The PDK used here is ASAP7 with modified .lib files: the timing, capacitance and power values were changed, while the .lef, .gds and wire RC files are unchanged. All results below are for the modified .lib, and differ from what the original PDK gives.

$ cat src/rtl/riscv32_lsu.sv
// riscv32_lsu: byte/half/word load-store unit in front of a word-wide,
// 1-cycle synchronous-read data memory. Sub-word stores use read-modify-write.
// Optional macro RISCV_LSU_MISALIGN_CHK_EN: misaligned H/W accesses return an
// error instead of being force-aligned.
module riscv32_lsu #(
    parameter int unsigned XLEN          = 32,
    parameter int unsigned MEM_ADDR_BITS = 16
) (
    input  logic            clock,
    input  logic            reset,
    input  logic            req_valid,
    output logic            req_ready,
    input  logic            req_wen,
    input  logic [2:0]      req_funct3,
    input  logic [XLEN-1:0] req_addr,
    input  logic [XLEN-1:0] req_wdata,
    output logic            resp_valid,
    output logic [XLEN-1:0] resp_rdata,
    output logic            resp_err,
    output logic            mem_en,
    output logic            mem_wen,
    output logic [XLEN-1:0] mem_addr,
    output logic [XLEN-1:0] mem_wdata,
    input  logic [XLEN-1:0] mem_rdata
);

    typedef enum logic [2:0] {
        S_IDLE, S_RD, S_RD_DATA, S_WR, S_ERR, S_RESP
    } state_t;

    state_t                   r_state;
    state_t                   w_state_next;
    logic [MEM_ADDR_BITS-1:0] r_addr;
    logic [2:0]               r_funct3;
    logic                     r_wen;
    logic [XLEN-1:0]          r_wdata;
    logic [XLEN-1:0]          r_resp_rdata;
    logic                     r_resp_err;

    logic                     w_accept;
    logic                     w_illegal;
    logic                     w_misalign;
    logic [MEM_ADDR_BITS-1:0] w_addr_capt;
    logic [7:0]               w_byte;
    logic [15:0]              w_half;
    logic [XLEN-1:0]          w_load_data;
    logic [XLEN-1:0]          w_merge_data;
    logic                     w_unused;

    assign w_accept = req_valid && (r_state == S_IDLE);
    assign w_unused = ^req_addr[XLEN-1:MEM_ADDR_BITS];

    // Decode illegal funct3 for loads and stores
    always_comb begin
        w_illegal = 1'b0;
        if (req_wen) begin
            w_illegal = req_funct3[2] || (req_funct3[1:0] == 2'b11);
        end else begin
            w_illegal = (req_funct3 == 3'b011) || (req_funct3[2:1] == 2'b11);
        end
    end

    // Clear address bits below the access size; misalignment detection is optional
    always_comb begin
        w_addr_capt = req_addr[MEM_ADDR_BITS-1:0];
        w_misalign  = 1'b0;
        case (req_funct3[1:0])
            2'b01: w_addr_capt[0]   = 1'b0;
            2'b10: w_addr_capt[1:0] = 2'b00;
            default: ;
        endcase
`ifdef RISCV_LSU_MISALIGN_CHK_EN
        case (req_funct3[1:0])
            2'b01:   w_misalign = req_addr[0];
            2'b10:   w_misalign = |req_addr[1:0];
            default: w_misalign = 1'b0;
        endcase
`endif
    end

    // Lane selection, load extension and sub-word store merge
    always_comb begin
        case (r_addr[1:0])
            2'b00:   w_byte = mem_rdata[7:0];
            2'b01:   w_byte = mem_rdata[15:8];
            2'b10:   w_byte = mem_rdata[23:16];
            default: w_byte = mem_rdata[31:24];
        endcase
        w_half = r_addr[1] ? mem_rdata[31:16] : mem_rdata[15:0];

        case (r_funct3)
            3'b000:  w_load_data = {{24{w_byte[7]}}, w_byte};
            3'b001:  w_load_data = {{16{w_half[15]}}, w_half};
            3'b100:  w_load_data = {24'h0, w_byte};
            3'b101:  w_load_data = {16'h0, w_half};
            default: w_load_data = mem_rdata;
        endcase

        w_merge_data = mem_rdata;
        if (r_funct3[1:0] == 2'b00) begin
            case (r_addr[1:0])
                2'b00:   w_merge_data[7:0]   = r_wdata[7:0];
                2'b01:   w_merge_data[15:8]  = r_wdata[7:0];
                2'b10:   w_merge_data[23:16] = r_wdata[7:0];
                default: w_merge_data[31:24] = r_wdata[7:0];
            endcase
        end else if (r_addr[1]) begin
            w_merge_data[31:16] = r_wdata[15:0];
        end else begin
            w_merge_data[15:0] = r_wdata[15:0];
        end
    end

    // State register
    always_ff @(posedge clock) begin
        if (reset) begin
            r_state <= S_IDLE;
        end else begin
            r_state <= w_state_next;
        end
    end

    // Next-state logic
    always_comb begin
        w_state_next = r_state;
        case (r_state)
            S_IDLE: begin
                if (w_accept) begin
                    if (w_illegal || w_misalign)                  w_state_next = S_ERR;
                    else if (req_wen && (req_funct3 == 3'b010))  w_state_next = S_WR;
                    else                                          w_state_next = S_RD;
                end
            end
            S_RD:      w_state_next = S_RD_DATA;
            S_RD_DATA: w_state_next = r_wen ? S_WR : S_RESP;
            S_WR:      w_state_next = S_RESP;
            S_ERR:     w_state_next = S_RESP;
            S_RESP:    w_state_next = S_IDLE;
            default:   w_state_next = S_IDLE;
        endcase
    end

    // Outputs decoded from state and captured request only
    always_comb begin
        req_ready  = (r_state == S_IDLE);
        resp_valid = (r_state == S_RESP);
        mem_en     = 1'b0;
        mem_wen    = 1'b0;
        mem_addr   = '0;
        mem_wdata  = '0;
        resp_rdata = r_resp_rdata;
        resp_err   = r_resp_err;
        if ((r_state == S_RD) || (r_state == S_WR)) begin
            mem_en   = 1'b1;
            mem_addr = XLEN'({r_addr[MEM_ADDR_BITS-1:2], 2'b00});
        end
        if (r_state == S_WR) begin
            mem_wen   = 1'b1;
            mem_wdata = r_wdata;
        end
    end

    // Request capture, merged-word latch and response data registers
    always_ff @(posedge clock) begin
        if (reset) begin
            r_addr       <= '0;
            r_funct3     <= '0;
            r_wen        <= 1'b0;
            r_wdata      <= '0;
            r_resp_rdata <= '0;
            r_resp_err   <= 1'b0;
        end else begin
            if (w_accept) begin
                r_addr   <= w_addr_capt;
                r_funct3 <= req_funct3;
                r_wen    <= req_wen;
                r_wdata  <= req_wdata;
            end
            case (r_state)
                S_RD_DATA: begin
                    if (r_wen) begin
                        r_wdata <= w_merge_data;
                    end else begin
                        r_resp_rdata <= w_load_data;
                        r_resp_err   <= 1'b0;
                    end
                end
                S_WR: begin
                    r_resp_rdata <= '0;
                    r_resp_err   <= 1'b0;
                end
                S_ERR: begin
                    r_resp_rdata <= '0;
                    r_resp_err   <= 1'b1;
                end
                default: ;
            endcase
        end
    end

endmodule

$ cat config.mk
export PLATFORM = asap7
export DESIGN_NAME = riscv32_lsu
export DESIGN_NICKNAME = d
export VERILOG_FILES = /design/src/rtl/riscv32_lsu.sv
export SDC_FILE = /design/constraint.sdc
export NUM_CORES = 1
export LEC_CHECK = 0
export ABC_AREA = 1
export BUFFER_PORTS_ARGS = -buffer_cell BUFx2_ASAP7_75t_R
export CAP_MARGIN = 10
export CORE_UTILIZATION = 55
export CORNER = WC
export DETAILED_ROUTE_END_ITERATION = 8
export GPL_TIMING_DRIVEN = 0
export PLACE_DENSITY = 0.83
export SLEW_MARGIN = 20
export SYNTH_ARGS = -nofsm -noshare
export SYNTH_HDL_FRONTEND = slang
export SYNTH_SLANG_ARGS = --single-unit
export WC_NLDM_LIB_FILES = /design/modified/asap7sc7p5t_AO_RVT_SS_nldm_211120.lib /design/modified/asap7sc7p5t_INVBUF_RVT_SS_nldm_220122.lib /design/modified/asap7sc7p5t_OA_RVT_SS_nldm_211120.lib /design/modified/asap7sc7p5t_SIMPLE_RVT_SS_nldm_211120.lib /design/modified/asap7sc7p5t_SEQ_RVT_SS_nldm_220123.lib
$ cat constraint.sdc
# times in ps, capacitances in fF
create_clock -name clock -period 570 [get_ports clock]
set_input_delay 114 -clock clock [delete_from_list [all_inputs] [get_ports clock]]
set_output_delay 114 -clock clock [all_outputs]
set_load 2 [all_outputs]
$ cat asap7_excerpts/config.mk
# Excerpt of asap7/config.mk
# A value set with ?= is a default, which the design's own settings replace.
export DONT_USE_CELLS          = *x1p*_ASAP7* *xp*_ASAP7*
export DONT_USE_CELLS          += SDF* ICG*
export PLACE_DENSITY ?= 0.60
export MIN_ROUTING_LAYER       ?= M2
export MIN_CLK_ROUTING_LAYER   ?= M4
export MAX_ROUTING_LAYER       ?= M7
$ cat asap7_excerpts/tech.lef
# Excerpt of asap7/lef/asap7_tech_1x_201209.lef
LAYER M1
  TYPE ROUTING ;
  DIRECTION VERTICAL ;
  PITCH 0.036 ;
  WIDTH 0.018 ;
END M1
LAYER M2
  TYPE ROUTING ;
  DIRECTION HORIZONTAL ;
  WIDTH 0.018 ;
  PITCH 0.045 0.036 ;
END M2
LAYER M3
  TYPE ROUTING ;
  DIRECTION VERTICAL ;
  PITCH 0.036 ;
  WIDTH 0.018 ;
END M3
LAYER M4
  TYPE ROUTING ;
  DIRECTION HORIZONTAL ;
  PITCH 0.048 ;
  WIDTH 0.024 ;
END M4
LAYER M5
  TYPE ROUTING ;
  DIRECTION VERTICAL ;
  PITCH 0.048 ;
  WIDTH 0.024 ;
END M5
LAYER M6
  TYPE ROUTING ;
  DIRECTION HORIZONTAL ;
  PITCH 0.064 ;
  WIDTH 0.032 ;
END M6
LAYER M7
  TYPE ROUTING ;
  DIRECTION VERTICAL ;
  PITCH 0.064 ;
  WIDTH 0.032 ;
  TYPE ROUTING ;
  DIRECTION VERTICAL ;
END M7
# Excerpt of asap7/lef/asap7sc7p5t_28_R_1x_220121a.lef
SITE asap7sc7p5t
  CLASS CORE ;
  SIZE 0.054 BY 0.270 ;
END asap7sc7p5t
$ cat asap7_excerpts/setRC.tcl
# Excerpt of asap7/setRC.tcl
# kohm/um and fF/um, for estimates until the routed wires are extracted.
set_layer_rc -layer M2 -resistance 4.62311E-02 -capacitance 1.84542E-01
set_layer_rc -layer M3 -resistance 3.63251E-02 -capacitance 1.53955E-01
set_layer_rc -layer M4 -resistance 2.03083E-02 -capacitance 1.89434E-01
set_layer_rc -layer M5 -resistance 1.93005E-02 -capacitance 1.71593E-01
set_layer_rc -layer M6 -resistance 1.18619E-02 -capacitance 1.76146E-01
set_layer_rc -layer M7 -resistance 1.25311E-02 -capacitance 1.47030E-01
set_wire_rc -signal -resistance 3.23151E-02 -capacitance 1.73323E-01
set_wire_rc -clock -resistance 5.13971E-02 -capacitance 1.44549E-01
$ cat asap7_excerpts/modified/cells.lib
/* modified .lib (not the original values) */
/* Excerpt of the modified library that the flow read. Cells: for some kinds of gate, the type with
   the most instances after synthesis of the first run. Some cells of the worst setup path after
   layout of the first run are included. Some of that path's arcs have their delay table, with only
   the index points near the path's slews and loads. The other tables are samples, cut to their
   first index points. Units and nominal conditions, the same in each file, are given once.
   Everything else is left out. */
/* /design/modified/asap7sc7p5t_AO_RVT_SS_nldm_211120.lib (modified) */
library (asap7sc7p5t_AO_RVT_SS_nldm_211120) {
  delay_model : table_lookup;
  capacitive_load_unit (1,ff);
  leakage_power_unit : "1pW";
  time_unit : "1ps";
  voltage_unit : "1V";
  input_threshold_pct_fall : 50;
  input_threshold_pct_rise : 50;
  nom_voltage : 0.63;
  output_threshold_pct_fall : 50;
  output_threshold_pct_rise : 50;
  slew_lower_threshold_pct_fall : 10;
  slew_lower_threshold_pct_rise : 10;
  slew_upper_threshold_pct_fall : 90;
  slew_upper_threshold_pct_rise : 90;
  lu_table_template (delay_template_7x7_x1) {
    variable_1 : input_net_transition;
    variable_2 : total_output_net_capacitance;
  }
  cell (AO21x1_ASAP7_75t_R) {
    area : 0.08748;
    leakage_power () {
      value : 877.564;
    }
    pin (Y) {
      direction : output;
      function : "(A1 * A2) + (B)";
      timing () {
        related_pin : "A1";
        timing_sense : positive_unate;
        timing_type : combinational;
        cell_rise (delay_template_7x7_x1) {
          index_1 ("5, 10, 20");
          index_2 ("0.72, 1.44, 2.88");
          values ( \
            "36.0597, 43.7329, 57.8701", \
            "37.905, 45.5828, 59.7179", \
            "41.474, 49.1017, 63.2415" \
          );
        }
      }
    }
    pin (A1) {
      direction : input;
      capacitance : 0.493926;
      rise_capacitance : 0.493926;
      fall_capacitance : 0.486778;
    }
    pin (A2) {
      direction : input;
      capacitance : 0.507122;
      rise_capacitance : 0.506893;
      fall_capacitance : 0.507122;
    }
    pin (B) {
      direction : input;
      capacitance : 0.507975;
      rise_capacitance : 0.504327;
      fall_capacitance : 0.507975;
    }
  }
}
/* /design/modified/asap7sc7p5t_INVBUF_RVT_SS_nldm_220122.lib (modified) */
library (asap7sc7p5t_INVBUF_RVT_SS_nldm_211120) {
  lu_table_template (delay_template_7x7_x1) {
    variable_1 : input_net_transition;
    variable_2 : total_output_net_capacitance;
  }
  cell (BUFx2_ASAP7_75t_R) {
    area : 0.0729;
    leakage_power () {
      value : 1320.13;
    }
    pin (Y) {
      direction : output;
      function : "A";
      timing () {
        related_pin : "A";
        timing_sense : positive_unate;
        timing_type : combinational;
        cell_rise (delay_template_7x7_x1) {
          index_1 ("10, 20, 40, 80, 160");
          index_2 ("1.44, 2.88, 5.76, 11.52");
          values ( \
            "29.9868, 36.0532, 46.953, 68.3436", \
            "34.0826, 40.0943, 51.1175, 72.4242", \
            "41.8403, 47.8753, 58.9088, 80.1199", \
            "53.4586, 59.6636, 70.8417, 92.2023", \
            "69.4611, 76.0458, 87.3088, 108.798" \
          );
        }
      }
    }
    pin (A) {
      direction : input;
      capacitance : 0.400135;
      rise_capacitance : 0.400135;
      fall_capacitance : 0.400036;
    }
  }
  cell (INVx1_ASAP7_75t_R) {
    area : 0.04374;
    leakage_power () {
      value : 530.369;
    }
    pin (Y) {
      direction : output;
      function : "!A";
    }
    pin (A) {
      direction : input;
      capacitance : 0.630855;
      rise_capacitance : 0.630855;
      fall_capacitance : 0.630142;
    }
  }
  cell (INVx3_ASAP7_75t_R) {
    area : 0.0729;
    pin (Y) {
      direction : output;
      function : "!A";
      timing () {
        related_pin : "A";
        timing_sense : negative_unate;
        timing_type : combinational;
        cell_rise (delay_template_7x7_x1) {
          index_1 ("40, 80");
          index_2 ("1.44, 2.88, 5.76");
          values ( \
            "22.1766, 29.2861, 39.9894", \
            "28.9175, 38.7892, 53.9068" \
          );
        }
      }
    }
    pin (A) {
      direction : input;
      capacitance : 1.78997;
      rise_capacitance : 1.78997;
      fall_capacitance : 1.78738;
    }
  }
}
/* /design/modified/asap7sc7p5t_OA_RVT_SS_nldm_211120.lib (modified) */
library (asap7sc7p5t_OA_RVT_SS_nldm_211120) {
  lu_table_template (delay_template_7x7_x1) {
    variable_1 : input_net_transition;
    variable_2 : total_output_net_capacitance;
  }
  power_lut_template (power_template_7x7_x1) {
    variable_1 : input_transition_time;
    variable_2 : total_output_net_capacitance;
  }
  cell (OAI21x1_ASAP7_75t_R) {
    area : 0.11664;
    leakage_power () {
      value : 1260.08;
    }
    pin (Y) {
      direction : output;
      function : "(!A1 * !A2) + (!B)";
      timing () {
        related_pin : "A1";
        timing_sense : negative_unate;
        timing_type : combinational;
        cell_rise (delay_template_7x7_x1) {
          index_1 ("5, 10");
          index_2 ("0.72, 1.44");
          values ( \
            "15.4143, 20.1841", \
            "16.8534, 21.6004" \
          );
        }
      }
      internal_power () {
        related_pin : "B";
        when : "(!A1 * A2)";
        rise_power (power_template_7x7_x1) {
          index_1 ("5, 10");
          index_2 ("0.72, 1.44");
          values ( \
            "0.210854, 0.213492", \
            "0.207106, 0.209738" \
          );
        }
      }
    }
    pin (A1) {
      direction : input;
      capacitance : 0.98711;
      rise_capacitance : 0.98711;
      fall_capacitance : 0.977741;
    }
    pin (A2) {
      direction : input;
      capacitance : 0.839392;
      rise_capacitance : 0.839392;
      fall_capacitance : 0.837599;
    }
    pin (B) {
      direction : input;
      capacitance : 1.12086;
      rise_capacitance : 1.11997;
      fall_capacitance : 1.12086;
    }
  }
}
/* /design/modified/asap7sc7p5t_SIMPLE_RVT_SS_nldm_211120.lib (modified) */
library (asap7sc7p5t_SIMPLE_RVT_SS_nldm_211120) {
  lu_table_template (delay_template_7x7_x1) {
    variable_1 : input_net_transition;
    variable_2 : total_output_net_capacitance;
  }
  power_lut_template (power_template_7x7_x1) {
    variable_1 : input_transition_time;
    variable_2 : total_output_net_capacitance;
  }
  cell (AND2x2_ASAP7_75t_R) {
    area : 0.08748;
    leakage_power () {
      value : 2235.88;
    }
    pin (Y) {
      direction : output;
      function : "(A * B)";
      timing () {
        related_pin : "B";
        timing_sense : positive_unate;
        timing_type : combinational;
        cell_rise (delay_template_7x7_x1) {
          index_1 ("40, 80");
          index_2 ("2.88, 5.76, 11.52");
          values ( \
            "39.8701, 48.764, 65.5499", \
            "48.219, 57.2834, 74.1431" \
          );
        }
      }
      internal_power () {
        related_pin : "B";
        rise_power (power_template_7x7_x1) {
          index_1 ("5, 10, 20");
          index_2 ("1.44, 2.88, 5.76");
          values ( \
            "0.118021, 0.123163, 0.12773", \
            "0.116577, 0.121379, 0.126071", \
            "0.113559, 0.118006, 0.122437" \
          );
        }
      }
    }
    pin (A) {
      direction : input;
      capacitance : 0.451971;
      rise_capacitance : 0.451971;
      fall_capacitance : 0.441526;
    }
    pin (B) {
      direction : input;
      capacitance : 0.495292;
      rise_capacitance : 0.494787;
      fall_capacitance : 0.495292;
    }
  }
  cell (AND3x1_ASAP7_75t_R) {
    area : 0.08748;
    pin (Y) {
      direction : output;
      function : "(A * B * C)";
      timing () {
        related_pin : "A";
        timing_sense : positive_unate;
        timing_type : combinational;
        cell_rise (delay_template_7x7_x1) {
          index_1 ("40, 80, 160");
          index_2 ("0.72, 1.44");
          values ( \
            "37.5981, 42.8058", \
            "45.6161, 50.9663", \
            "57.1438, 62.6327" \
          );
        }
      }
    }
    pin (A) {
      direction : input;
      capacitance : 0.554155;
      rise_capacitance : 0.552516;
      fall_capacitance : 0.554155;
    }
    pin (B) {
      direction : input;
      capacitance : 0.516244;
      rise_capacitance : 0.516244;
      fall_capacitance : 0.507004;
    }
    pin (C) {
      direction : input;
      capacitance : 0.515446;
      rise_capacitance : 0.515446;
      fall_capacitance : 0.50442;
    }
  }
  cell (NAND2x1_ASAP7_75t_R) {
    area : 0.08748;
    leakage_power () {
      value : 1203.48;
    }
    pin (Y) {
      direction : output;
      function : "(!A) + (!B)";
      timing () {
        related_pin : "A";
        timing_sense : negative_unate;
        timing_type : combinational;
        cell_rise (delay_template_7x7_x1) {
          index_1 ("5, 10, 20");
          index_2 ("0.72, 1.44");
          values ( \
            "19.6251, 25.8479", \
            "21.7807, 28.057", \
            "26.4189, 32.657" \
          );
        }
      }
    }
    pin (A) {
      direction : input;
      capacitance : 0.813911;
      rise_capacitance : 0.813911;
      fall_capacitance : 0.78533;
    }
    pin (B) {
      direction : input;
      capacitance : 0.813511;
      rise_capacitance : 0.81343;
      fall_capacitance : 0.813511;
    }
  }
  cell (NOR2x1_ASAP7_75t_R) {
    area : 0.08748;
    leakage_power () {
      value : 1325.48;
    }
    pin (Y) {
      direction : output;
      function : "(!A * !B)";
      timing () {
        related_pin : "A";
        timing_sense : negative_unate;
        timing_type : combinational;
        cell_rise (delay_template_7x7_x1) {
          index_1 ("5, 10");
          index_2 ("0.72, 1.44");
          values ( \
            "21.6143, 28.8219", \
            "24.144, 31.4052" \
          );
        }
      }
    }
    pin (A) {
      direction : input;
      capacitance : 0.752164;
      rise_capacitance : 0.730474;
      fall_capacitance : 0.752164;
    }
    pin (B) {
      direction : input;
      capacitance : 0.764523;
      rise_capacitance : 0.764523;
      fall_capacitance : 0.763145;
    }
  }
  cell (OR3x1_ASAP7_75t_R) {
    area : 0.08748;
    leakage_power () {
      value : 1141.65;
    }
    pin (Y) {
      direction : output;
      function : "(A) + (B) + (C)";
      timing () {
        related_pin : "A";
        timing_sense : positive_unate;
        timing_type : combinational;
        cell_rise (delay_template_7x7_x1) {
          index_1 ("5, 10");
          index_2 ("0.72, 1.44");
          values ( \
            "21.3684, 26.7817", \
            "23.3056, 28.7456" \
          );
        }
      }
    }
    pin (A) {
      direction : input;
      capacitance : 0.527212;
      rise_capacitance : 0.527212;
      fall_capacitance : 0.526501;
    }
    pin (B) {
      direction : input;
      capacitance : 0.490467;
      rise_capacitance : 0.484137;
      fall_capacitance : 0.490467;
    }
    pin (C) {
      direction : input;
      capacitance : 0.490967;
      rise_capacitance : 0.48239;
      fall_capacitance : 0.490967;
    }
  }
  cell (TIELOx1_ASAP7_75t_R) {
    area : 0.04374;
    leakage_power () {
      value : 2.07358;
    }
    pin (L) {
      direction : output;
      function : "0";
    }
  }
  cell (XOR2x2_ASAP7_75t_R) {
    area : 0.16038;
    leakage_power () {
      value : 1876.17;
    }
    pin (Y) {
      direction : output;
      function : "(A * !B) + (!A * B)";
      timing () {
        related_pin : "A";
        timing_sense : positive_unate;
        timing_type : combinational;
        when : "!B";
        cell_rise (delay_template_7x7_x1) {
          index_1 ("5, 10, 20");
          index_2 ("1.44, 2.88, 5.76");
          values ( \
            "39.1999, 46.4454, 58.9293", \
            "40.9284, 48.1584, 60.6335", \
            "43.9059, 51.1357, 63.5907" \
          );
        }
      }
    }
    pin (A) {
      direction : input;
      capacitance : 0.677804;
      rise_capacitance : 0.626806;
      fall_capacitance : 0.677804;
    }
    pin (B) {
      direction : input;
      capacitance : 0.720925;
      rise_capacitance : 0.720925;
      fall_capacitance : 0.714522;
    }
  }
}
/* /design/modified/asap7sc7p5t_SEQ_RVT_SS_nldm_220123.lib (modified) */
library (asap7sc7p5t_SEQ_RVT_SS_nldm_220123) {
  lu_table_template (delay_template_7x7) {
    variable_1 : input_net_transition;
    variable_2 : total_output_net_capacitance;
  }
  power_lut_template (passive_power_template_7x1) {
    variable_1 : input_transition_time;
  }
  cell (DFFHQNx1_ASAP7_75t_R) {
    area : 0.2916;
    leakage_power () {
      value : 2927.86;
    }
    pin (QN) {
      direction : output;
      function : "IQN";
      timing () {
        related_pin : "CLK";
        timing_sense : non_unate;
        timing_type : rising_edge;
        cell_fall (delay_template_7x7) {
          index_1 ("20, 40, 80, 160");
          index_2 ("1.44, 2.88, 5.76");
          values ( \
            "74.411, 86.1844, 103.332", \
            "80.5559, 92.3319, 109.482", \
            "90.1233, 101.894, 119.043", \
            "103.518, 115.322, 132.471" \
          );
        }
      }
    }
    pin (CLK) {
      direction : input;
      capacitance : 0.477903;
      rise_capacitance : 0.477827;
      fall_capacitance : 0.477903;
      internal_power () {
        when : "(!D * !QN)";
        fall_power (passive_power_template_7x1) {
          index_1 ("5, 10, 20");
          values ( \
            "0.392633, 0.390803, 0.387239" \
          );
        }
      }
    }
    pin (D) {
      direction : input;
      capacitance : 0.561457;
      rise_capacitance : 0.561457;
      fall_capacitance : 0.554963;
    }
    ff (IQN,IQNN) {
      clocked_on : "CLK";
      next_state : "!D";
    }
  }
}
(results with the modified .lib)
## Word level (Yosys, flattened, before mapping)

Cells that the tools add are included.

- Output and inout bits: 101
- Register bits after elaboration: 88
- Input bits: 103
- Word-level logic and storage cells: 75

- Reduce and logical (&&, ||, !) cells: 17
- Equality and inequality tests: 20
- Multiplexer cells: 29

Operators by type and width:

| cell | count |
|---|---|
| $mux 32 | 6 |
| $pmux 32 s4 | 1 |
| $mux 16 | 4 |
| $pmux 32 s2 | 1 |
| $mux 8 | 4 |
| $pmux 8 s3 | 1 |
| $eq 3x2->1 const B | 4 |
| $eq 3x3->1 const B | 4 |
| $pmux 3 s4 | 1 |
| $mux 3 | 3 |
| $eq 2x2->1 const B | 4 |
| $ne 4x4->1 const B | 2 |
| $eq 3x1->1 const B | 2 |
| $logic_not 3->1 | 2 |
| $mux 1 | 6 |
| $reduce_and 2->1 | 3 |
| $eq 2x1->1 const B | 2 |
| $logic_not 2->1 | 2 |
| $reduce_or 2->1 | 2 |
| $logic_or 1x1->1 | 3 |
| $pmux 1 s3 | 1 |
| $reduce_bool 3->1 | 1 |
| $reduce_or 3->1 | 1 |
| $logic_and 1x1->1 | 2 |
| other kinds (4) | 4 |

## Depth between registers and ports, before layout

Gate-level depths: netlist of the first run.

- Depth in word-level cells: 6
- Gate-level depth with buffers: 10
- Gate-level depth less buffers: 8

## Worst setup path after synthesis of the first run

No wires, ideal clock.

- Path type: register -> register
- Start: register r_state[1]
- End: register r_wdata[7]
- Setup time: 25.0 ps
- Buffers on the path: 2
- Slack: 86.2 ps
- Arrival: 458.7 ps
- Stages on the path, launching flop included: 11
- Required time: 545.0 ps
- Clock period less this slack: 483.8 ps
- Cell sequence: DFFHQNx1 INVx2 AND3x4 AND2x2 BUFx3 NAND2x1 OAI21x1 BUFx6f OAI21x1 INVx1 AND2x2

- Word-level cells in the longest chain between the ends: 5
- Elaborated cells between the ends (all ways): 9
- Those cells by class: eq/ne: 3; mux: 3; reduce/logical: 3

RTL lines:

| what | line | source |
|---|---|---|
| start: declaration | 31 | `state_t r_state;` |
| start signal: assignment | 119 | `r_state <= w_state_next;` |
| $logic_not 3->1 | 50 | `assign w_accept = req_valid && (r_state == S_IDLE);` |
| $logic_and 1x1->1 | 50 |  |
| $mux 32 | 173 | `if (w_accept) begin` |
| $mux 32 | 181 | `if (r_wen) begin` |
| $mux 32 | 179 | `case (r_state)` |
| end signal: assignment | 177 | `r_wdata <= req_wdata;` |
| end signal: assignment | 182 | `r_wdata <= w_merge_data;` |
| end: declaration | 36 | `logic [XLEN-1:0] r_wdata;` |

Several ways; a longest one is shown, not always the timed one.
A chain may end at the register's enable or synchronous reset.

## Final worst setup path of the first run

- Start: register r_state[0]
- End: output port mem_wdata[5]

- Word-level cells in the longest chain between the ends: 2

RTL lines:

| what | line | source |
|---|---|---|
| $eq 3x2->1 | 157 | `if (r_state == S_WR) begin` |
| $mux 32 | 157 |  |
| end: declaration | 23 | `output logic [XLEN-1:0] mem_wdata,` |

Every way passes these cells.

## Use of the excerpt's cells after synthesis of the first run

Instances and area:

| cell type | count | total area (um2) |
|---|---|---|
| OAI21x1 | 154 | 17.963 |
| INVx1 | 151 | 6.605 |
| AND2x2 | 99 | 8.661 |
| AND3x1 | 92 | 8.048 |
| DFFHQNx1 | 88 | 25.661 |
| BUFx2 | 75 | 5.468 |
| NAND2x1 | 53 | 4.636 |
| AO21x1 | 31 | 2.712 |
| NOR2x1 | 19 | 1.662 |
| OR3x1 | 13 | 1.137 |
| XOR2x2 | 1 | 0.160 |
| TIELOx1 | 1 | 0.044 |
| types not in the excerpt (14) | 131 | 14.288 |
| total | 908 | 97.044 |

## Worst setup path after layout of the first run, arc by arc

Loads are pin plus wire capacitance. Wire resistance can move a delay away from a plain table lookup.

- Path type: register -> output
- Clock arrival at the launching flip-flop: 109.4 ps

Arc by arc:

| cell type | pins | edge in and out | wire delay to the input (ps) | input slew (ps) | load (fF) | cell delay (ps) |
|---|---|---|---|---|---|---|
| DFFHQNx1 | CLK to QN | rise to fall | 0.0 | 48.8 | 2.89 | 94.3 |
| INVx3 | A to Y | fall to rise | 0.5 | 50.0 | 5.55 | 42.1 |
| AND2x2 | B to Y | rise to rise | 0.3 | 52.4 | 5.49 | 50.3 |
| BUFx2 | A to Y | rise to rise | 0.9 | 42.9 | 6.60 | 62.4 |
| AND3x1 | A to Y | rise to rise | 1.0 | 61.9 | 0.68 | 41.7 |
| BUFx2 | A to Y | rise to rise | 0.1 | 19.5 | 2.24 | 37.1 |

- Arrival: 440.3 ps
- Required time: 456.0 ps
- Slack: 15.7 ps

(results with the modified .lib)
==> results.py, run 1 <==
metrics = {
    "run_status": {
        "status": "completed",
    },
    "routing": {
        "routed_via_density": 6.93,
        "drt_pre_antenna_iters": 4,
        "wl_mm": 2.55,
        "drt_iter0_markers": 126,
        "remaining_drc_errors": 0,
        "vias": 8405,
        "wl_per_cell_um": 2.10,
        "ant_nets": 0,
    },
    "floorplanning": {
        "core_um2": 171,
        "die_h_um": 15.3,
        "rows": 48,
        "start_util_pct": 56.6,
        "dieWidth_um": 15.3,
        "dieArea_um2": 234,
        "io_pins": 204,
    },
    "cts": {
        "clockBufferDepth": 2,
        "root_buffer": "BUFx4",
        "clk_pin_slew_ps": 50,
        "cts_buffers": 9,
        "cts_hold_buf": 0,
        "cts_tree": "built",
        "cts.sinks": 88,
        "clock_latency_ps": 110,
        "h-tree-depth": 3,
    },
    "sta": {
        "final_max_slew_viol_count": 0,
        "max_freq_mhz": 1800,
        "final.min_clock_period_ps": 554,
        "finalHoldViolCount": 0,
        "max_slew.worst_pin.slew_ps": 195,
        "fin_setup_tns_ps": 0,
        "rsz0062_at_grt": "no",
        "setup_violations": 0,
        "relSlewSlack_pct": 39.0,
        "skew_ps": 8.59,
        "min_period_over_period_pct": 97.2,
    },
    "setup_path": {
        "crit_fanout": 10,
        "end_kind": "primary output",
        "crit_type": "reg2out",
        "cp_data_required_time_ps": 456,
        "cp.arrival_ps": 440,
        "startpoint_type": "register",
    },
    "place": {
        "dp_hpwl_mm": 2.10,
        "place_area_um2": 113,
        "io_buffers": 169,
        "dp.cells": 1190,
        "place.gp.congestion": 0.651,
    },
    "global_route": {
        "grt_pass1_vias": 7547,
        "grt_pass1_wl_mm": 3.83,
        "grtUsageTotal_pct": 13.2,
        "grt-ovfl-total": 0,
        "grt_max_degree": 15,
    },
    "layout": {
        "fill_cells": 1035,
        "drive_gt1_share_pct": 41.5,
        "layout_common_cells": "243 x BUFx2, 154 x OAI21x1, 150 x INVx1",
        "fin_nets": 1216,
        "instances_no_fill": 1213,
        "fin_area_um2": 115,
        "antennaDiodeCount": 0,
        "syn_to_final_growth_pct": 18.6,
        "final_common_cell": "BUFx2",
    },
    "pwr": {
        "p_leak_nw": 1240,
        "vdd_drop_max_mv": 1.55,
        "power_density_nw_per_um2": 4540,
    },
    "logic_synthesis": {
        "syn_area_um2": 97.0,
        "postSynthAreaPerCell_um2": 0.107,
        "yosys_warnings": 1,
        "yosysSeqAreaShare_pct": 26.4,
        "ys_ff_latch": 88,
        "yosys.cell_types.count": 26,
        "synth_cells": 908,
    },
    "job": {
        "cap_violations": 0,
    },
    "min_path": {
        "min-delay-path-class": "in2reg",
    },
}
[cell families after synthesis]
family          Yosys count  synth area share [%]
xor+xnor                  1                 0.165
compound gates          284                  32.8
flops                    88                  26.4
other cells               1                0.0451
simple gates            292                  26.7
buf+inv                 242                  13.9
[final timing paths]
| check | start | to | slack (ps) | cells after the start |
|---|---|---|---|---|
| min reg2reg | resp_rdata[2] | resp_rdata[2] | 97 | 2 |
| max reg2reg | r_state[1] | r_wdata[25] | 17 | 9 |
| max | r_state[0] | mem_wdata[5] | 16 | 5 |
| min | req_wdata[17] | r_wdata[17] | 61 | 3 |
[what timing repair did]
action                     4_1_cts  5_1_grt
setup endpoints to repair       29       26
cloned                           0        0
pin swaps                        0        2
setup buffers                    1        7
gates resized for setup          2        1
[per-stage QoR]
stage / power (mW) / hold WS, ps / utilization [%] / worst slack [ps]
after global placement: 0.428 / 95.7 / 65.9 / 28.2
final: 0.523 / 61.5 / 67.1 / 15.7
after floorplan: 0.381 / 91.2 / - / 86.2
after CTS: 0.515 / 58.7 / 66.7 / 11.2
after detailed placement: 0.430 / 96.4 / 65.9 / 19.4
after global routing: 0.540 / 53.7 / 67.1 / 1.57
[flip-flops by register name, summed over array words and instances (netlist names)]
register and flops:
r_funct3 3, resp_rdata 32, r_addr 16, resp_err 1, r_wdata 32, r_wen 1, r_state 3
[critical path, stage by stage, from the launching register on]
cell	delay [ps]
DFFHQNx1	94
INVx3	42
AND2x2	50
BUFx2	62
AND3x1	42
BUFx2	37
[metal layers]
metal / global-route usage (%) / routed length (µm) / share of wire, %
M7: 0 / 0 / 0
M6: 0 / 0 / 0
M5: 5.58 / 160 / 6.3
M4: 3.97 / 341 / 13
M3: 25.2 / 1140 / 45
M2: 29.9 / 899 / 35
[report_power, final]
| part | total (mW) | switching (mW) | internal (mW) |
|---|---|---|---|
| Sequential | 0.163 | 0.0111 | 0.152 |
| Combinational | 0.271 | 0.150 | 0.120 |
| Clock | 0.0887 | 0.0525 | 0.0362 |
[final cells by class]
type                       instances  area, µm²  share of cell area (%)
clock buffer                      10       1.01                   0.874
clock inverter                     5      0.408                   0.355
buffer                            85       6.49                    5.64
multi-input combinational        577       57.9                    50.3
sequential                        88       25.7                    22.3
inverter                         157       7.04                    6.12
tie                               18      0.787                   0.684
tap                               96       2.80                    2.43
timing repair buffer             177       13.0                    11.3
[Yosys cell counts]
cell type | number | area (µm²)
INVx6 | 1 | 0.117
AND3x1 | 92 | 8.05
AND2x2 | 99 | 8.66
DFFHQNx1 | 88 | 25.7
NAND2x1 | 53 | 4.64
OA211x2 | 7 | 0.816
XOR2x2 | 1 | 0.160
AO21x1 | 31 | 2.71
TIELOx1 | 1 | 0.0437
AND3x4 | 1 | 0.204
OAI22x1 | 16 | 2.33
BUFx6f | 2 | 0.292
BUFx2 | 75 | 5.47
BUFx3 | 7 | 0.612
OAI21x1 | 154 | 18.0
AND4x1 | 2 | 0.204
OR2x2 | 10 | 0.875
NAND3x1 | 1 | 0.160
OA21x2 | 60 | 6.12
NOR2x1 | 19 | 1.66
NAND2x2 | 2 | 0.292
BUFx4 | 1 | 0.102
OR3x1 | 13 | 1.14
AOI21x1 | 16 | 1.87
INVx1 | 151 | 6.60
INVx2 | 5 | 0.292
(Power assumes the default switching activity.)
==> run 2, diff against run 1 <==
==> constraint.sdc (replaced) <==
# times in ps, capacitances in fF
create_clock -name clock -period 570 [get_ports clock]
set_input_delay 0 -clock clock [delete_from_list [all_inputs] [get_ports clock]]
set_output_delay 0 -clock clock [all_outputs]
set_load 2 [all_outputs]
(results with the modified .lib)
==> run 2 against run 1 <==
- non-clock buffer count up 131
- cell area up 8.3%
- largest cell class unchanged
- sequential power about the same
- critical path depth up 4
- worst setup slack better by 12 ps
- sequential share of layout area down 1.7 points
- via count up 9.6%
==> results.py, run 2 (synthesis gave the netlist of run 1 again) <==
metrics = {
    "sta": {
        "rsz0062_at_grt": "no",
        "final_max_slew_viol_count": 0,
        "min_period_over_period_pct": 95.1,
        "skew_ps": 7.49,
        "final.min_clock_period_ps": 542,
        "relSlewSlack_pct": 36.7,
        "max_freq_mhz": 1840,
        "whs_ps": 3.62,
        "setup_ws_ps": 27.7,
        "fin_setup_tns_ps": 0,
        "max_slew.worst_pin.slew_ps": 203,
        "finalHoldViolCount": 0,
        "setup_violations": 0,
    },
    "routing": {
        "ant_nets": 0,
        "vias": 9209,
        "remaining_drc_errors": 0,
        "wl_per_cell_um": 2.04,
        "routed_via_density": 6.85,
        "wl_mm": 2.75,
        "drt_iter0_markers": 114,
        "drt_pre_antenna_iters": 4,
    },
    "floorplanning": {
        "io_pins": 204,
        "dieArea_um2": 234,
        "die_h_um": 15.3,
        "core_um2": 171,
        "rows": 48,
        "start_util_pct": 56.6,
        "dieWidth_um": 15.3,
    },
    "cts": {
        "root_buffer": "BUFx4",
        "clock_latency_ps": 110,
        "cts_tree": "built",
        "cts_buffers": 9,
        "clockBufferDepth": 2,
        "cts.sinks": 88,
        "clk_pin_slew_ps": 49,
        "h-tree-depth": 3,
    },
    "setup_path": {
        "cp_cell_sequence": "INVx2, AND3x4, AND2x2, BUFx3, NAND2x1, OAI21x1, BUFx3, OR2x2, AND2x2",
        "critical_path_buf_inv_count": 3,
        "slowest_stage": "DFFHQNx1",
        "worst_path_largest_cell_delay_ps": 103,
        "startpoint_type": "register",
        "cp.arrival_ps": 635,
        "crit_type": "reg2reg",
        "critPathTopFamily": "simple AND/OR/NAND/NOR gates",
        "cp_data_required_time_ps": 663,
        "crit_fanout": 10,
        "end_kind": "register",
    },
    "layout": {
        "final_common_cell": "BUFx2",
        "drive_gt1_share_pct": 47.6,
        "antennaDiodeCount": 0,
        "syn_to_final_growth_pct": 28.4,
        "layout_common_cells": "376 x BUFx2, 154 x OAI21x1, 151 x INVx1",
        "fin_nets": 1347,
        "fin_area_um2": 125,
    },
    "place": {
        "place_ws_ps": 19.4,
        "dp_hpwl_mm": 2.10,
        "place.gp.congestion": 0.651,
        "place_area_um2": 113,
        "io_buffers": 169,
    },
    "pwr": {
        "vdd_drop_max_mv": 1.60,
        "p_total_mw": 0.541,
        "p_leak_nw": 1330,
        "power_density_nw_per_um2": 4350,
    },
    "global_route": {
        "grt-ovfl-total": 0,
        "grtUsageTotal_pct": 14.1,
        "grt_pass1_vias": 8347,
        "grt_pass1_wl_mm": 4.14,
        "grt_max_degree": 15,
    },
    "min_path": {
        "min-delay-path-class": "in2reg",
    },
    "run_status": {
        "status": "completed",
    },
    "job": {
        "cap_violations": 0,
    },
}
-- run 2: cell count changes in the layout (fill, tap and decap cells not counted) --
cell	previous run	this run
BUFx4f	0	1
INVx1	150	151
BUFx2	243	376
INVx3	4	3
BUFx3	17	14
-- run 2: timing repair --
item,in CTS,in global routing
hold buffers,130,2
setup buffers,0,7
setup endpoints to repair,0,17
resized for setup,0,1
endpoints found under the hold margin,67,2
-- run 2: worst paths after layout --
check	from	endpoint	slack, ps	cells after the start
worst max-delay path	r_state[1]	r_wdata[13]	28	9
worst min-delay path	mem_rdata[4]	resp_rdata[4]	4	5
worst max register to register	r_state[1]	r_wdata[13]	28	9
worst min register to register	r_wdata[5]	r_wdata[5]	99	2
-- run 2: power by group --
group          switching (mW)  total [mW]  leakage (nW)  internal [mW]
registers              0.0112       0.163           219          0.152
logic                   0.155       0.290          1100          0.134
clock network          0.0526      0.0888          16.2         0.0361
total                   0.219       0.541          1330          0.321
-- run 2: final cells by class --
cell class	count	area, µm²
Buffer	85	6.50
Clock buffer	10	1.01
Clock inverter	5	0.408
Fill cell	902	46.9
Inverter	157	7.01
Multi-Input combinational cell	577	57.9
Sequential cell	88	25.7
Tap cell	96	2.80
Tie cell	18	0.787
Timing Repair Buffer	308	22.6
-- run 2: through the flow --
step	std cells	utilization [%]
final	1344	72.7
after global routing	1344	72.7
after CTS	1335	72.2
after detailed placement	1190	65.9
after global placement	1190	65.9
after floorplan	925	-
-- run 2: layer usage --
| metal | wire (µm) | up-vias | GRT usage, % |
|---|---|---|---|
| M7 | 0 | - | 0 |
| M6 | 0 | 0 | 0 |
| M5 | 151 | 0 | 5.50 |
| M4 | 387 | 142 | 3.57 |
| M3 | 1300 | 825 | 28.9 |
| M2 | 909 | 4687 | 30.8 |
| M1 | - | 3555 | - |
-- run 2: worst reg2reg max path, stage by stage (launching register included) --
cell	delay [ps]
DFFHQNx1	103
INVx2	59
AND3x4	55
AND2x2	29
BUFx3	47
NAND2x1	42
OAI21x1	49
BUFx3	70
OR2x2	47
AND2x2	25
==> run 3, diff against run 2 <==
- clock period: 570 -> 540 ps (I/O delays scaled with it)
(results with the modified .lib)
==> run 3 against run 2 <==
- flip-flop and latch count is the same
- register-to-register slack lost 10 ps
- fmax grew 3.8%
- critical path type unchanged
- largest power group unchanged
==> results.py, run 3 (synthesis gave the netlist of run 1 again) <==
metrics = {
    "global_route": {
        "grt_pass1_wl_mm": 4.14,
        "grt-ovfl-total": 0,
        "grt_max_degree": 15,
        "grtUsageTotal_pct": 14.2,
        "grt_pass1_vias": 8350,
    },
    "setup_path": {
        "end_kind": "register",
        "crit_fanout": 10,
        "crit_type": "reg2reg",
        "r2r-start": "r_addr[1]",
        "critPathLaunch": "r_addr[1]",
        "cp.arrival_ps": 613,
        "startpoint_type": "register",
        "cp_data_required_time_ps": 630,
    },
    "layout": {
        "layout_common_cells": "376 x BUFx2, 154 x OAI21x1, 151 x INVx1",
        "multi_input_area_um2": 57.9,
        "fin_nets": 1343,
        "final-seq-area_um2": 25.7,
        "fill_cells": 908,
        "final_common_cell": "BUFx2",
        "fin_area_um2": 124,
        "drive_gt1_share_pct": 47.4,
        "syn_to_final_growth_pct": 28.0,
        "instances_no_fill": 1340,
        "antennaDiodeCount": 0,
    },
    "place": {
        "place_area_um2": 113,
        "io_buffers": 169,
        "dp.cells": 1190,
        "place.gp.congestion": 0.651,
        "dp_hpwl_mm": 2.10,
    },
    "cts": {
        "clockBufferDepth": 2,
        "root_buffer": "BUFx4",
        "h-tree-depth": 3,
        "cts.sinks": 88,
        "cts_buffers": 9,
        "clock_latency_ps": 111,
        "clk_pin_slew_ps": 50,
        "cts_tree": "built",
    },
    "routing": {
        "drt_iter0_markers": 120,
        "drt_pre_antenna_iters": 4,
        "routed_via_density": 6.83,
        "wl_per_cell_um": 2.04,
        "vias": 9157,
        "remaining_drc_errors": 0,
        "ant_nets": 0,
        "wl_mm": 2.73,
    },
    "floorplanning": {
        "core_um2": 171,
        "dieArea_um2": 234,
        "rows": 48,
        "start_util_pct": 56.6,
        "dieWidth_um": 15.3,
        "die_h_um": 15.3,
        "io_pins": 204,
    },
    "min_path": {
        "min-delay-path-class": "in2reg",
        "min_from": "mem_rdata[4]",
    },
    "pwr": {
        "power.internal_mw": 0.336,
        "p_leak_nw": 1330,
        "power_density_nw_per_um2": 4570,
        "comb_power_share_pct": 53.2,
        "power_frac_seq_pct": 30.3,
        "pwr-share-clk_pct": 16.5,
        "switching_share_pct": 40.5,
        "vdd_drop_max_mv": 1.68,
        "switchingPower_mw": 0.230,
    },
    "sta": {
        "whs_ps": 3.48,
        "max_slew.worst_pin.slew_ps": 210,
        "setup_violations": 0,
        "min_period_over_period_pct": 96.8,
        "skew_ps": 8.71,
        "finalHoldViolCount": 0,
        "final_max_slew_viol_count": 0,
        "max_freq_mhz": 1910,
        "final.min_clock_period_ps": 523,
        "relSlewSlack_pct": 34.4,
        "rsz0062_at_grt": "no",
    },
    "run_status": {
        "status": "completed",
    },
    "job": {
        "cap_violations": 0,
    },
}
==> run 3: cell types whose count changed in the layout (fill, tap and decap cells not counted) <==
cell | previous run | this run
BUFx3 | 14 | 10
INVx2 | 5 | 4
INVx3 | 3 | 4
==> run 3: repair_timing <==
item,in CTS,in global routing
setup endpoints to repair,19,39
hold buffers,130,2
pin swaps,2,0
gates resized for setup,1,1
endpoints found under the hold margin,67,2
setup buffers,2,1
==> run 3: power by group through the flow <==
| stage | logic (mW) | clock network, mW | registers [mW] |
|---|---|---|---|
| 2_1_floorplan | 0.227 | 0 | 0.176 |
| 3_3_place_gp | 0.274 | 0 | 0.177 |
| 3_5_place_dp | 0.276 | 0 | 0.178 |
| 4_1_cts | 0.297 | 0.0938 | 0.172 |
| 5_1_grt | 0.314 | 0.0986 | 0.173 |
| 6_report | 0.302 | 0.0935 | 0.172 |
==> run 3: cell type report <==
cell class	count	area share, %
plain buffers	85	5.23
clock buffers	10	0.810
clock inverters	5	0.329
inverters	157	5.66
multi-input cells	577	46.6
flip-flops and latches	88	20.7
well taps	96	2.25
tie cells	18	0.634
repair buffers	304	17.9
==> run 3: through the flow <==
stage	util (%)	setup TNS [ps]	worst slack (ps)	total power, mW
floorplan	-	0	56.2	0.402
global placement	65.9	-3.03	-1.81	0.451
detailed placement	65.9	-89.7	-10.6	0.454
CTS	72.3	0	4.45	0.563
global route	72.5	0	1.97	0.586
finish	72.5	0	17.4	0.567
==> run 3: worst paths after layout <==
kind | to | slack [ps] | depth (start not counted)
worst max-delay path | r_wdata[29] | 17 | 9
worst max register to register | r_wdata[29] | 17 | 9
worst min register to register | r_wdata[5] | 99 | 2
worst min-delay path | resp_rdata[4] | 3 | 5
==> run 3: critical path: stages (launching register included) <==
cell	delay (ps)
DFFHQNx1	83
BUFx2	68
NOR2x1	112
INVx2	82
NAND2x1	30
AND3x1	29
OAI22x1	23
OAI21x1	18
BUFx2	39
INVx1	17
==> run 3: routing by layer <==
| layer | vias up | share of wire, % | routed length (µm) | track usage [%] |
|---|---|---|---|---|
| M3 | 766 | 47 | 1290 | 28.9 |
| M6 | 0 | 0 | 0 | 0 |
| M4 | 145 | 13 | 364 | 3.57 |
| M2 | 4697 | 34 | 921 | 30.9 |
| M1 | 3547 | - | - | - |
| M5 | 2 | 5.7 | 156 | 5.50 |
| M7 | - | 0 | 0 | 0 |
